<file path="src/rtl/ex_muldiv_unit.sv">
// Iterative MIPS multiply/divide unit: radix-2 shift-add multiply, restoring divide, HI/LO registers.
// Latency WIDTH+1 cycles after launch; busy_o stalls the pipeline, start_i ignored while busy.
module ex_muldiv_unit #(
  parameter int WIDTH = 32
) (
  input  logic             clk_i,
  input  logic             reset_ni,
  input  logic             start_i,
  input  logic [1:0]       op_i,
  input  logic [WIDTH-1:0] a_i,
  input  logic [WIDTH-1:0] b_i,
  input  logic             abort_i,
  input  logic             wr_hi_i,
  input  logic             wr_lo_i,
  input  logic [WIDTH-1:0] wdata_i,
  output logic             busy_o,
  output logic             done_o,
  output logic [WIDTH-1:0] hi_o,
  output logic [WIDTH-1:0] lo_o
);

  localparam int CNT_W = $clog2(WIDTH + 1);

  typedef enum logic [1:0] {ST_IDLE, ST_RUN, ST_FIX} state_t;

  state_t             r_state;
  state_t             w_state_nxt;
  logic               w_launch;
  logic               w_finish;

  logic               r_is_div;
  logic               r_sign_q;
  logic               r_sign_r;
  logic               r_dbz;
  logic               r_done;
  logic [CNT_W-1:0]   r_cnt;
  logic [WIDTH-1:0]   r_opnd;
  logic [WIDTH-1:0]   r_orig_a;
  logic [WIDTH-1:0]   r_hi;
  logic [WIDTH-1:0]   r_lo;
  logic [2*WIDTH-1:0] r_acc;

  // op_i[0]=0 selects the signed variants (MULT, DIV)
  logic               w_signed_op;
  logic [WIDTH-1:0]   w_a_mag;
  logic [WIDTH-1:0]   w_b_mag;

  assign w_signed_op = ~op_i[0];
  assign w_a_mag     = (w_signed_op && a_i[WIDTH-1]) ? -a_i : a_i;
  assign w_b_mag     = (w_signed_op && b_i[WIDTH-1]) ? -b_i : b_i;

  // Multiply: acc = {partial, multiplier}; add multiplicand when LSB set, shift right
  logic [WIDTH:0]     w_mul_sum;
  logic [2*WIDTH-1:0] w_mul_acc;

  assign w_mul_sum = {1'b0, r_acc[2*WIDTH-1:WIDTH]} + (r_acc[0] ? {1'b0, r_opnd} : '0);
  assign w_mul_acc = {w_mul_sum, r_acc[WIDTH-1:1]};

  // Divide: acc = {remainder, dividend/quotient}; shift left, trial-subtract divisor
  logic [WIDTH:0]     w_div_shift;
  logic [WIDTH:0]     w_div_diff;
  logic [2*WIDTH-1:0] w_div_acc;

  assign w_div_shift = r_acc[2*WIDTH-1:WIDTH-1];
  assign w_div_diff  = w_div_shift - {1'b0, r_opnd};
  assign w_div_acc   = w_div_diff[WIDTH]
                     ? {w_div_shift[WIDTH-1:0], r_acc[WIDTH-2:0], 1'b0}
                     : {w_div_diff[WIDTH-1:0],  r_acc[WIDTH-2:0], 1'b1};

  logic [2*WIDTH-1:0] w_prod;
  logic [WIDTH-1:0]   w_res_hi;
  logic [WIDTH-1:0]   w_res_lo;

  assign w_prod = r_sign_q ? -r_acc : r_acc;

  always_comb begin
    w_res_hi = w_prod[2*WIDTH-1:WIDTH];
    w_res_lo = w_prod[WIDTH-1:0];
    if (r_is_div) begin
      if (r_dbz) begin
        w_res_hi = r_orig_a;
        w_res_lo = '1;
      end else begin
        w_res_hi = r_sign_r ? -r_acc[2*WIDTH-1:WIDTH] : r_acc[2*WIDTH-1:WIDTH];
        w_res_lo = r_sign_q ? -r_acc[WIDTH-1:0]       : r_acc[WIDTH-1:0];
      end
    end
  end

  always_comb begin
    w_state_nxt = r_state;
    w_launch    = 1'b0;
    w_finish    = 1'b0;
    case (r_state)
      ST_IDLE: begin
        if (start_i && !abort_i) begin
          w_launch    = 1'b1;
          w_state_nxt = ST_RUN;
        end
      end
      ST_RUN: begin
        if (abort_i) begin
          w_state_nxt = ST_IDLE;
        end else if (r_cnt == CNT_W'(WIDTH - 1)) begin
          w_state_nxt = ST_FIX;
        end
      end
      ST_FIX: begin
        w_state_nxt = ST_IDLE;
        w_finish    = ~abort_i;
      end
      default: w_state_nxt = ST_IDLE;
    endcase
  end

  always_ff @(posedge clk_i) begin
    if (!reset_ni) begin
      r_state  <= ST_IDLE;
      r_done   <= 1'b0;
      r_is_div <= 1'b0;
      r_sign_q <= 1'b0;
      r_sign_r <= 1'b0;
      r_dbz    <= 1'b0;
      r_cnt    <= '0;
      r_opnd   <= '0;
      r_orig_a <= '0;
      r_acc    <= '0;
      r_hi     <= '0;
      r_lo     <= '0;
    end else begin
      r_state <= w_state_nxt;
      r_done  <= w_finish;

      // MTHI/MTLO only land while idle; a same-cycle launch overwrites them later
      if (r_state == ST_IDLE) begin
        if (wr_hi_i) r_hi <= wdata_i;
        if (wr_lo_i) r_lo <= wdata_i;
      end

      if (w_launch) begin
        r_is_div <= op_i[1];
        r_sign_q <= w_signed_op & (a_i[WIDTH-1] ^ b_i[WIDTH-1]);
        r_sign_r <= w_signed_op & a_i[WIDTH-1];
        r_dbz    <= op_i[1] & (b_i == '0);
        r_cnt    <= '0;
        r_orig_a <= a_i;
        r_opnd   <= op_i[1] ? w_b_mag : w_a_mag;
        r_acc    <= {{WIDTH{1'b0}}, (op_i[1] ? w_a_mag : w_b_mag)};
      end

      if (r_state == ST_RUN) begin
        r_cnt <= r_cnt + CNT_W'(1);
        r_acc <= r_is_div ? w_div_acc : w_mul_acc;
      end

      if (w_finish) begin
        r_hi <= w_res_hi;
        r_lo <= w_res_lo;
      end
    end
  end

  assign busy_o = (r_state != ST_IDLE);
  assign done_o = r_done;
  assign hi_o   = r_hi;
  assign lo_o   = r_lo;

endmodule

</file>
<file path="config.mk">
export PLATFORM = asap7
export DESIGN_NAME = ex_muldiv_unit
export DESIGN_NICKNAME = d
export VERILOG_FILES = /design/src/rtl/ex_muldiv_unit.sv
export SDC_FILE = /design/constraint.sdc
export NUM_CORES = 1
export LEC_CHECK = 0
export ABC_CLOCK_PERIOD_IN_PS = 621
export BUFFER_PORTS_ARGS = -buffer_cell BUFx2_ASAP7_75t_R
export CAP_MARGIN = 10
export CORE_ASPECT_RATIO = 0.9
export CORE_MARGIN = 1.5
export CORE_UTILIZATION = 63
export CORNER = TC
export CTS_BUF_LIST = BUFx8_ASAP7_75t_R
export DETAILED_ROUTE_END_ITERATION = 16
export GPL_TIMING_DRIVEN = 0
export PLACE_DENSITY = 0.85
export SLEW_MARGIN = 20
export SYNTH_ARGS = -nofsm -noshare
export SYNTH_HDL_FRONTEND = slang
export SYNTH_SLANG_ARGS = --single-unit
</file>
<file path="constraint.sdc">
# times in ps, capacitances in fF
create_clock -name clk_i -period 621 [get_ports clk_i]
set_input_delay 124.2 -clock clk_i [delete_from_list [all_inputs] [get_ports clk_i]]
set_output_delay 124.2 -clock clk_i [all_outputs]
set_load 5 [all_outputs]
</file>
==> results of run 1 <==
## synth_stat cells, types with 2 or more instances
cell type    n  area [µm²]
AOI21x1     43        5.02
AOI211x1    42        7.35
OA222x2      2       0.350
AOI22x1      4       0.583
AO222x2     11        1.92
OAI21x1     27        3.15
NOR2x1     122        10.7
DFFHQNx1   205        59.8
MAJx2       28        3.67
AND2x2     201        17.6
XNOR2x2    211        33.8
AO32x1      53        6.18
AO211x2      4       0.933
AO31x2       6        1.40
AO21x1     287        25.1
INVx1      179        7.83
OR2x2       60        5.25
AND5x1      10        1.17
NOR3x1       4       0.642
FAx1         2       0.408
INVx2        2       0.117
NAND2x1    164        14.3
OAI22x1     12        1.75
BUFx3       11       0.962
AO221x1     51        7.44
AND4x1      45        4.59
OR5x1        5       0.583
AO22x1      17        2.23
OA31x2       4       0.875
XNOR2x1      2       0.350
OA21x2      91        9.29
BUFx2      216        15.7
OR3x1       85        7.44
OA211x2    204        23.8
OR4x1       14        1.43
AND3x1     108        9.45
XOR2x2      75        12.0
## path summary, 6_finish.rpt
path | from | endpoint | slack (ps) | cells past startpoint
worst max-delay path | r_acc[0] | r_acc[51] | 14 | 14
worst min-delay path | abort_i | r_state[1] | 67 | 3
worst max register to register | r_acc[0] | r_acc[51] | 14 | 14
worst min register to register | r_cnt[4] | r_cnt[4] | 72 | 2
## registers in the layout, summed over array words and instances, names as in the netlist
register and cells:
hi_o 32, r_sign_r 1, r_opnd 32, r_dbz 1
r_state 2, r_is_div 1, done_o 1, r_sign_q 1
r_cnt 6, r_acc 64, r_orig_a 32, lo_o 32
## worst register-to-register path, stage by stage, from the launching register on
cell and delay, ps:
DFFHQNx1 49, BUFx2 55, BUFx2 75, BUFx4f 48
OR2x2 37, FAx1 34, OA21x2 37, AO32x1 36
OR3x1 39, AO221x1 46, AO21x1 35, AO21x1 25
XOR2x2 33, AND2x2 21, OA31x2 26
## report_power, final
| group | internal (mW) | switching (mW) | total (mW) |
|---|---|---|---|
| Clock | 0.178 | 0.151 | 0.330 |
| Sequential | 0.424 | 0.0239 | 0.448 |
| Combinational | 0.234 | 0.254 | 0.488 |
## through the flow
stage | util (%) | instance area [µm²] | instances | worst slack (ps)
floorplan | - | 306 | 2612 | 49.4
global placement | 67.9 | 323 | 2931 | -53.5
detailed placement | 67.9 | 323 | 2931 | -59.2
CTS | 69.2 | 329 | 2975 | 4.16
global route | 69.2 | 329 | 2974 | 3.22
finish | 69.2 | 329 | 2974 | 14.2
## cell type report
class / instances / area (µm²)
multi-input combinational: 1998 / 221
fill: 2530 / 147
sequential: 205 / 59.8
buffer: 226 / 16.7
timing repair buffer: 167 / 12.2
inverter: 181 / 7.95
clock buffer: 32 / 5.60
tap: 152 / 4.43
clock inverter: 13 / 0.700
## metal layers
metal  global-route usage, %  wire length, µm  up-vias  share of wire [%]
M7                     0.136                8        -              0.080
M4                      9.10             2010      415                 20
M3                      35.4             4480     3152                 45
M6                     0.182               74        2               0.74
M2                      40.0             2990    14400                 30
M5                      3.87              378       47                3.8
M1                         -                -     9612                  -
## logic make-up (layout without fill, tap and decap cells)
| group | after synthesis | count (layout) | share of synthesized area, % |
|---|---|---|---|
| XOR/XNOR | 288 | 288 | 15.1 |
| flip-flops | 205 | 205 | 19.5 |
| AND/OR/NAND/NOR | 820 | 820 | 24.0 |
| AO/OA/AOI/OAI | 860 | 860 | 31.9 |
| adder cells (fa/ha/maj) | 30 | 30 | 1.33 |
| buffers and inverters | 409 | 619 | 8.09 |
==> impl_metrics.ini, run 1 <==
[cts]
cts_hold_repair.buffers = 0
clk_latency_ps = 87
cts_setup_buffers = 0
clkTransAtPathRegs_ps = 16
htreeDepth = 1
cts-root-buf = BUFx8
cts_sinks = 205
cts_buffer_depth = 3
numCtsBuffers = 26
cts_tree = done
ctsResizeCount = 2

[die]
die_w_um = 26.2
die_h_um = 23.9
die_area_um2 = 627
start_util_pct = 64.4
fp.coreArea_um2 = 475
io_pins = 170
rows = 76

[timing]
whs_ps = 66.8
hold_viol_final = 0
slew_violations = 0
clock_skew_ps = 6.76
tns_ps = 0
timing.fmax_ghz = 1.65
fin_crit_sh_pct = 97.7
worst_slew_margin_rel_pct = 59.8
grt_setup_unrepaired = no
fin_crit_ps = 607
worst_slew_pin_slew_ps = 129
finalSetupViolCount = 0

[final_layout]
drive_above_1_share_pct = 47.2
nets = 2911
final_cell_mix = BUFx2, AO21x1, XNOR2x2, DFFHQNx1, OA211x2
final_common_cell = BUFx2
synthToLayoutAreaGrowth_pct = 7.45
antenna_cells = 0

[global_routing]
grt-ovfl-total = 0
grt_use_total_pct = 18.1
grt_max_degree = 20
grt_pass1_wl_um = 14200
grt_pass1_vias = 23600

[detailed_routing]
dr.pass1.iters = 4
dr.first_iter.drc_count = 847
vias = 27700
postRouteAntennaNets = 0
routedWlPerCell_um = 3.34
drt-vias-per-instance = 9.30
finalWirelength_um = 9940
drc = 0

[setup_path]
critPathTopFamily = compound AO/OA/AOI/OAI gates
worstPathCellList = BUFx2, BUFx2, BUFx4f, OR2x2, FAx1, OA21x2, AO32x1, OR3x1, AO221x1, AO21x1, AO21x1, XOR2x2, AND2x2, OA31x2
critPathBufInv = 3
cp-start-kind = flop
crit_required_ps = 694
critPathSlowestCell = BUFx2
crit_fanout = 19
setup.worst_path.end_class = flop
cp_slowest_stage_delay_ps = 58
crit_arrival_ps = 680
worstSetupPathType = reg -> reg

[synthesis]
yosysSeqAreaShare_pct = 19.5
postSynthNetCount = 2718
synth_seq_cells = 205
async_reset_ff_share_pct = 0
synth_cells = 2612
syn_area_um2 = 306
synth_top_flop_cell = DFFHQNx1
syn_avg_cell_area_um2 = 0.117
synth_cell_type_count = 42
yosys_warnings = 1

[pwr]
p_leak_nw = 322
ir_drop_v = 0.00170
pwr_density_cell_nw_per_um2 = 3850
power_mw = 1.27

[flow_run]
max-cap-violations = 0

[outcome]
status = finished, final reports clean

[placement]
dp_hpwl_um = 7980
gp_congestion = 0.714
port_buffers = 167

[hold_path]
hp-class = in -> reg
Note: power is estimated with default switching activity, not from simulation.
==> run 2: changes to the inputs <==
--- a/config.mk
+++ b/config.mk
@@ -9,7 +9,7 @@
 export BUFFER_PORTS_ARGS = -buffer_cell BUFx2_ASAP7_75t_R
 export CAP_MARGIN = 10
 export CORE_ASPECT_RATIO = 0.9
-export CORE_MARGIN = 1.5
+export CORE_MARGIN = 0.75
 export CORE_UTILIZATION = 63
 export CORNER = TC
 export CTS_BUF_LIST = BUFx8_ASAP7_75t_R
==> impl_metrics.ini, run 2 (same netlist as run 1, synthesis figures left out) <==
[outcome]
status = finished, final reports clean

[die]
die_w_um = 24.7
die_area_um2 = 554
io_pins = 170
rows = 77
fp.coreArea_um2 = 483
die_h_um = 22.4
start_util_pct = 63.4

[cts]
clkTransAtPathRegs_ps = 17
cts_hold_repair.buffers = 0
htreeDepth = 1
cts_tree = done
cts_setup_buffers = 0
cts_sinks = 205
clk_latency_ps = 89
numCtsBuffers = 25
cts_buffer_depth = 3
ctsResizeCount = 2
cts-root-buf = BUFx8

[timing]
finalSetupViolCount = 0
fin_crit_ps = 608
clock_skew_ps = 8.02
slew_violations = 0
grt_setup_unrepaired = no
fin_crit_sh_pct = 97.9
hold_viol_final = 0
whs_ps = 62.4
worst_slew_margin_rel_pct = 58.2
worst_slew_pin_slew_ps = 134
timing.fmax_ghz = 1.64

[detailed_routing]
dr.pass1.iters = 5
drt-vias-per-instance = 9.33
drc = 0
routedWlPerCell_um = 3.31
dr.first_iter.drc_count = 891
vias = 27800
finalWirelength_um = 9870
postRouteAntennaNets = 0

[setup_path]
crit_fanout = 19
critPathSlowestCell = BUFx2
setup.worst_path.end_class = flop
worstSetupPathType = reg -> reg
worstPathCellList = BUFx2, BUFx2, BUFx4f, OR2x2, FAx1, OA21x2, AO32x1, OR3x1, AO221x1, AO21x1, AO21x1, XOR2x2, AND2x2, OA31x2
cp-start-kind = flop
crit_arrival_ps = 681
r2r_slack_ps = 13
crit_required_ps = 694
cp_slowest_stage_delay_ps = 58

[global_routing]
grt_max_degree = 20
grt_use_total_pct = 20.6
grt-ovfl-total = 0
grt_pass1_wl_um = 14000
grt_pass1_vias = 23600

[pwr]
p_sw_share_pct = 34.1
pwr_density_cell_nw_per_um2 = 3880
p_comb_share_pct = 38.2
p_sw_mw = 0.436
p_clk_share_pct = 26.9
p_leak_nw = 323
p_int_mw = 0.842
ir_drop_v = 0.00181
seqPwrFrac_pct = 35.0

[placement]
dp.cells = 2933
dp_hpwl_um = 7860
gp_congestion = 0.728
port_buffers = 167

[final_layout]
final_common_cell = BUFx2
regMostFlops = r_acc
regArea_um2 = 59.8
largest_reg_flops = 64
antenna_cells = 0
multiInputGateArea_um2 = 221
drive_above_1_share_pct = 47.3
stdcell_count = 2977
nets = 2910
final_cell_mix = BUFx2, AO21x1, XNOR2x2, DFFHQNx1, OA211x2
synthToLayoutAreaGrowth_pct = 7.58
n_fill_cell = 2510

[hold_path]
hp-class = in -> reg

[flow_run]
max-cap-violations = 0
[run 2: cell count changes in the layout (fill, tap and decap cells not counted)]
cell and delta:
BUFx8 +1, INVx1 -3, INVx2 +1, INVx5 +1, INVx6 +1
[run 2: power groups by stage]
stage | logic [mW] | clock network [mW] | registers, mW
final | 0.488 | 0.344 | 0.447
after global routing | 0.498 | 0.353 | 0.448
after CTS | 0.478 | 0.339 | 0.446
after detailed placement | 0.476 | 0 | 0.459
after global placement | 0.471 | 0 | 0.458
after floorplan | 0.391 | 0 | 0.452
[run 2: worst paths after layout]
| path | start | endpoint | cells after the start |
|---|---|---|---|
| max | r_acc[0] | r_acc[51] | 14 |
| min | abort_i | r_state[1] | 3 |
| max reg2reg | r_acc[0] | r_acc[51] | 14 |
| min reg2reg | r_cnt[4] | r_cnt[4] | 2 |
[run 2: per-stage QoR]
step	utilization, %	TNS [ps]	instance area [µm²]	setup WS (ps)	power [mW]
5_1_grt	68.2	0	329	2.94	1.30
4_1_cts	68.2	0	329	2.51	1.26
6_report	68.2	0	329	13.0	1.28
3_3_place_gp	66.8	-362	323	-52.6	0.929
2_1_floorplan	-	0	306	49.4	0.843
3_5_place_dp	66.8	-430	323	-58.6	0.935
[run 2: area by class of cell]
cell class                 instances  share of cell area [%]
clock buffer                      33                    1.75
clock inverter                    13                   0.257
buffer                           226                    5.08
inverter                         181                    2.41
timing repair buffer             167                    3.70
tap                              154                    1.36
multi-input combinational       1998                    67.3
sequential                       205                    18.2
[run 2: critical path, delay by kind of cell, from the launching register on]
kind / cells / cell delay [ps]
buffers and inverters: 3 / 159
AO/OA/AOI/OAI: 6 / 199
flip-flops: 1 / 51
AND/OR/NAND/NOR: 3 / 94
XOR/XNOR: 1 / 33
adder cells (fa/ha/maj): 1 / 34
[run 2: metal layers]
layer	track usage, %	routed length [µm]
M7	0	0
M6	0.101	53
M5	5.27	429
M4	9.26	1990
M3	39.9	4460
M2	46.2	2930
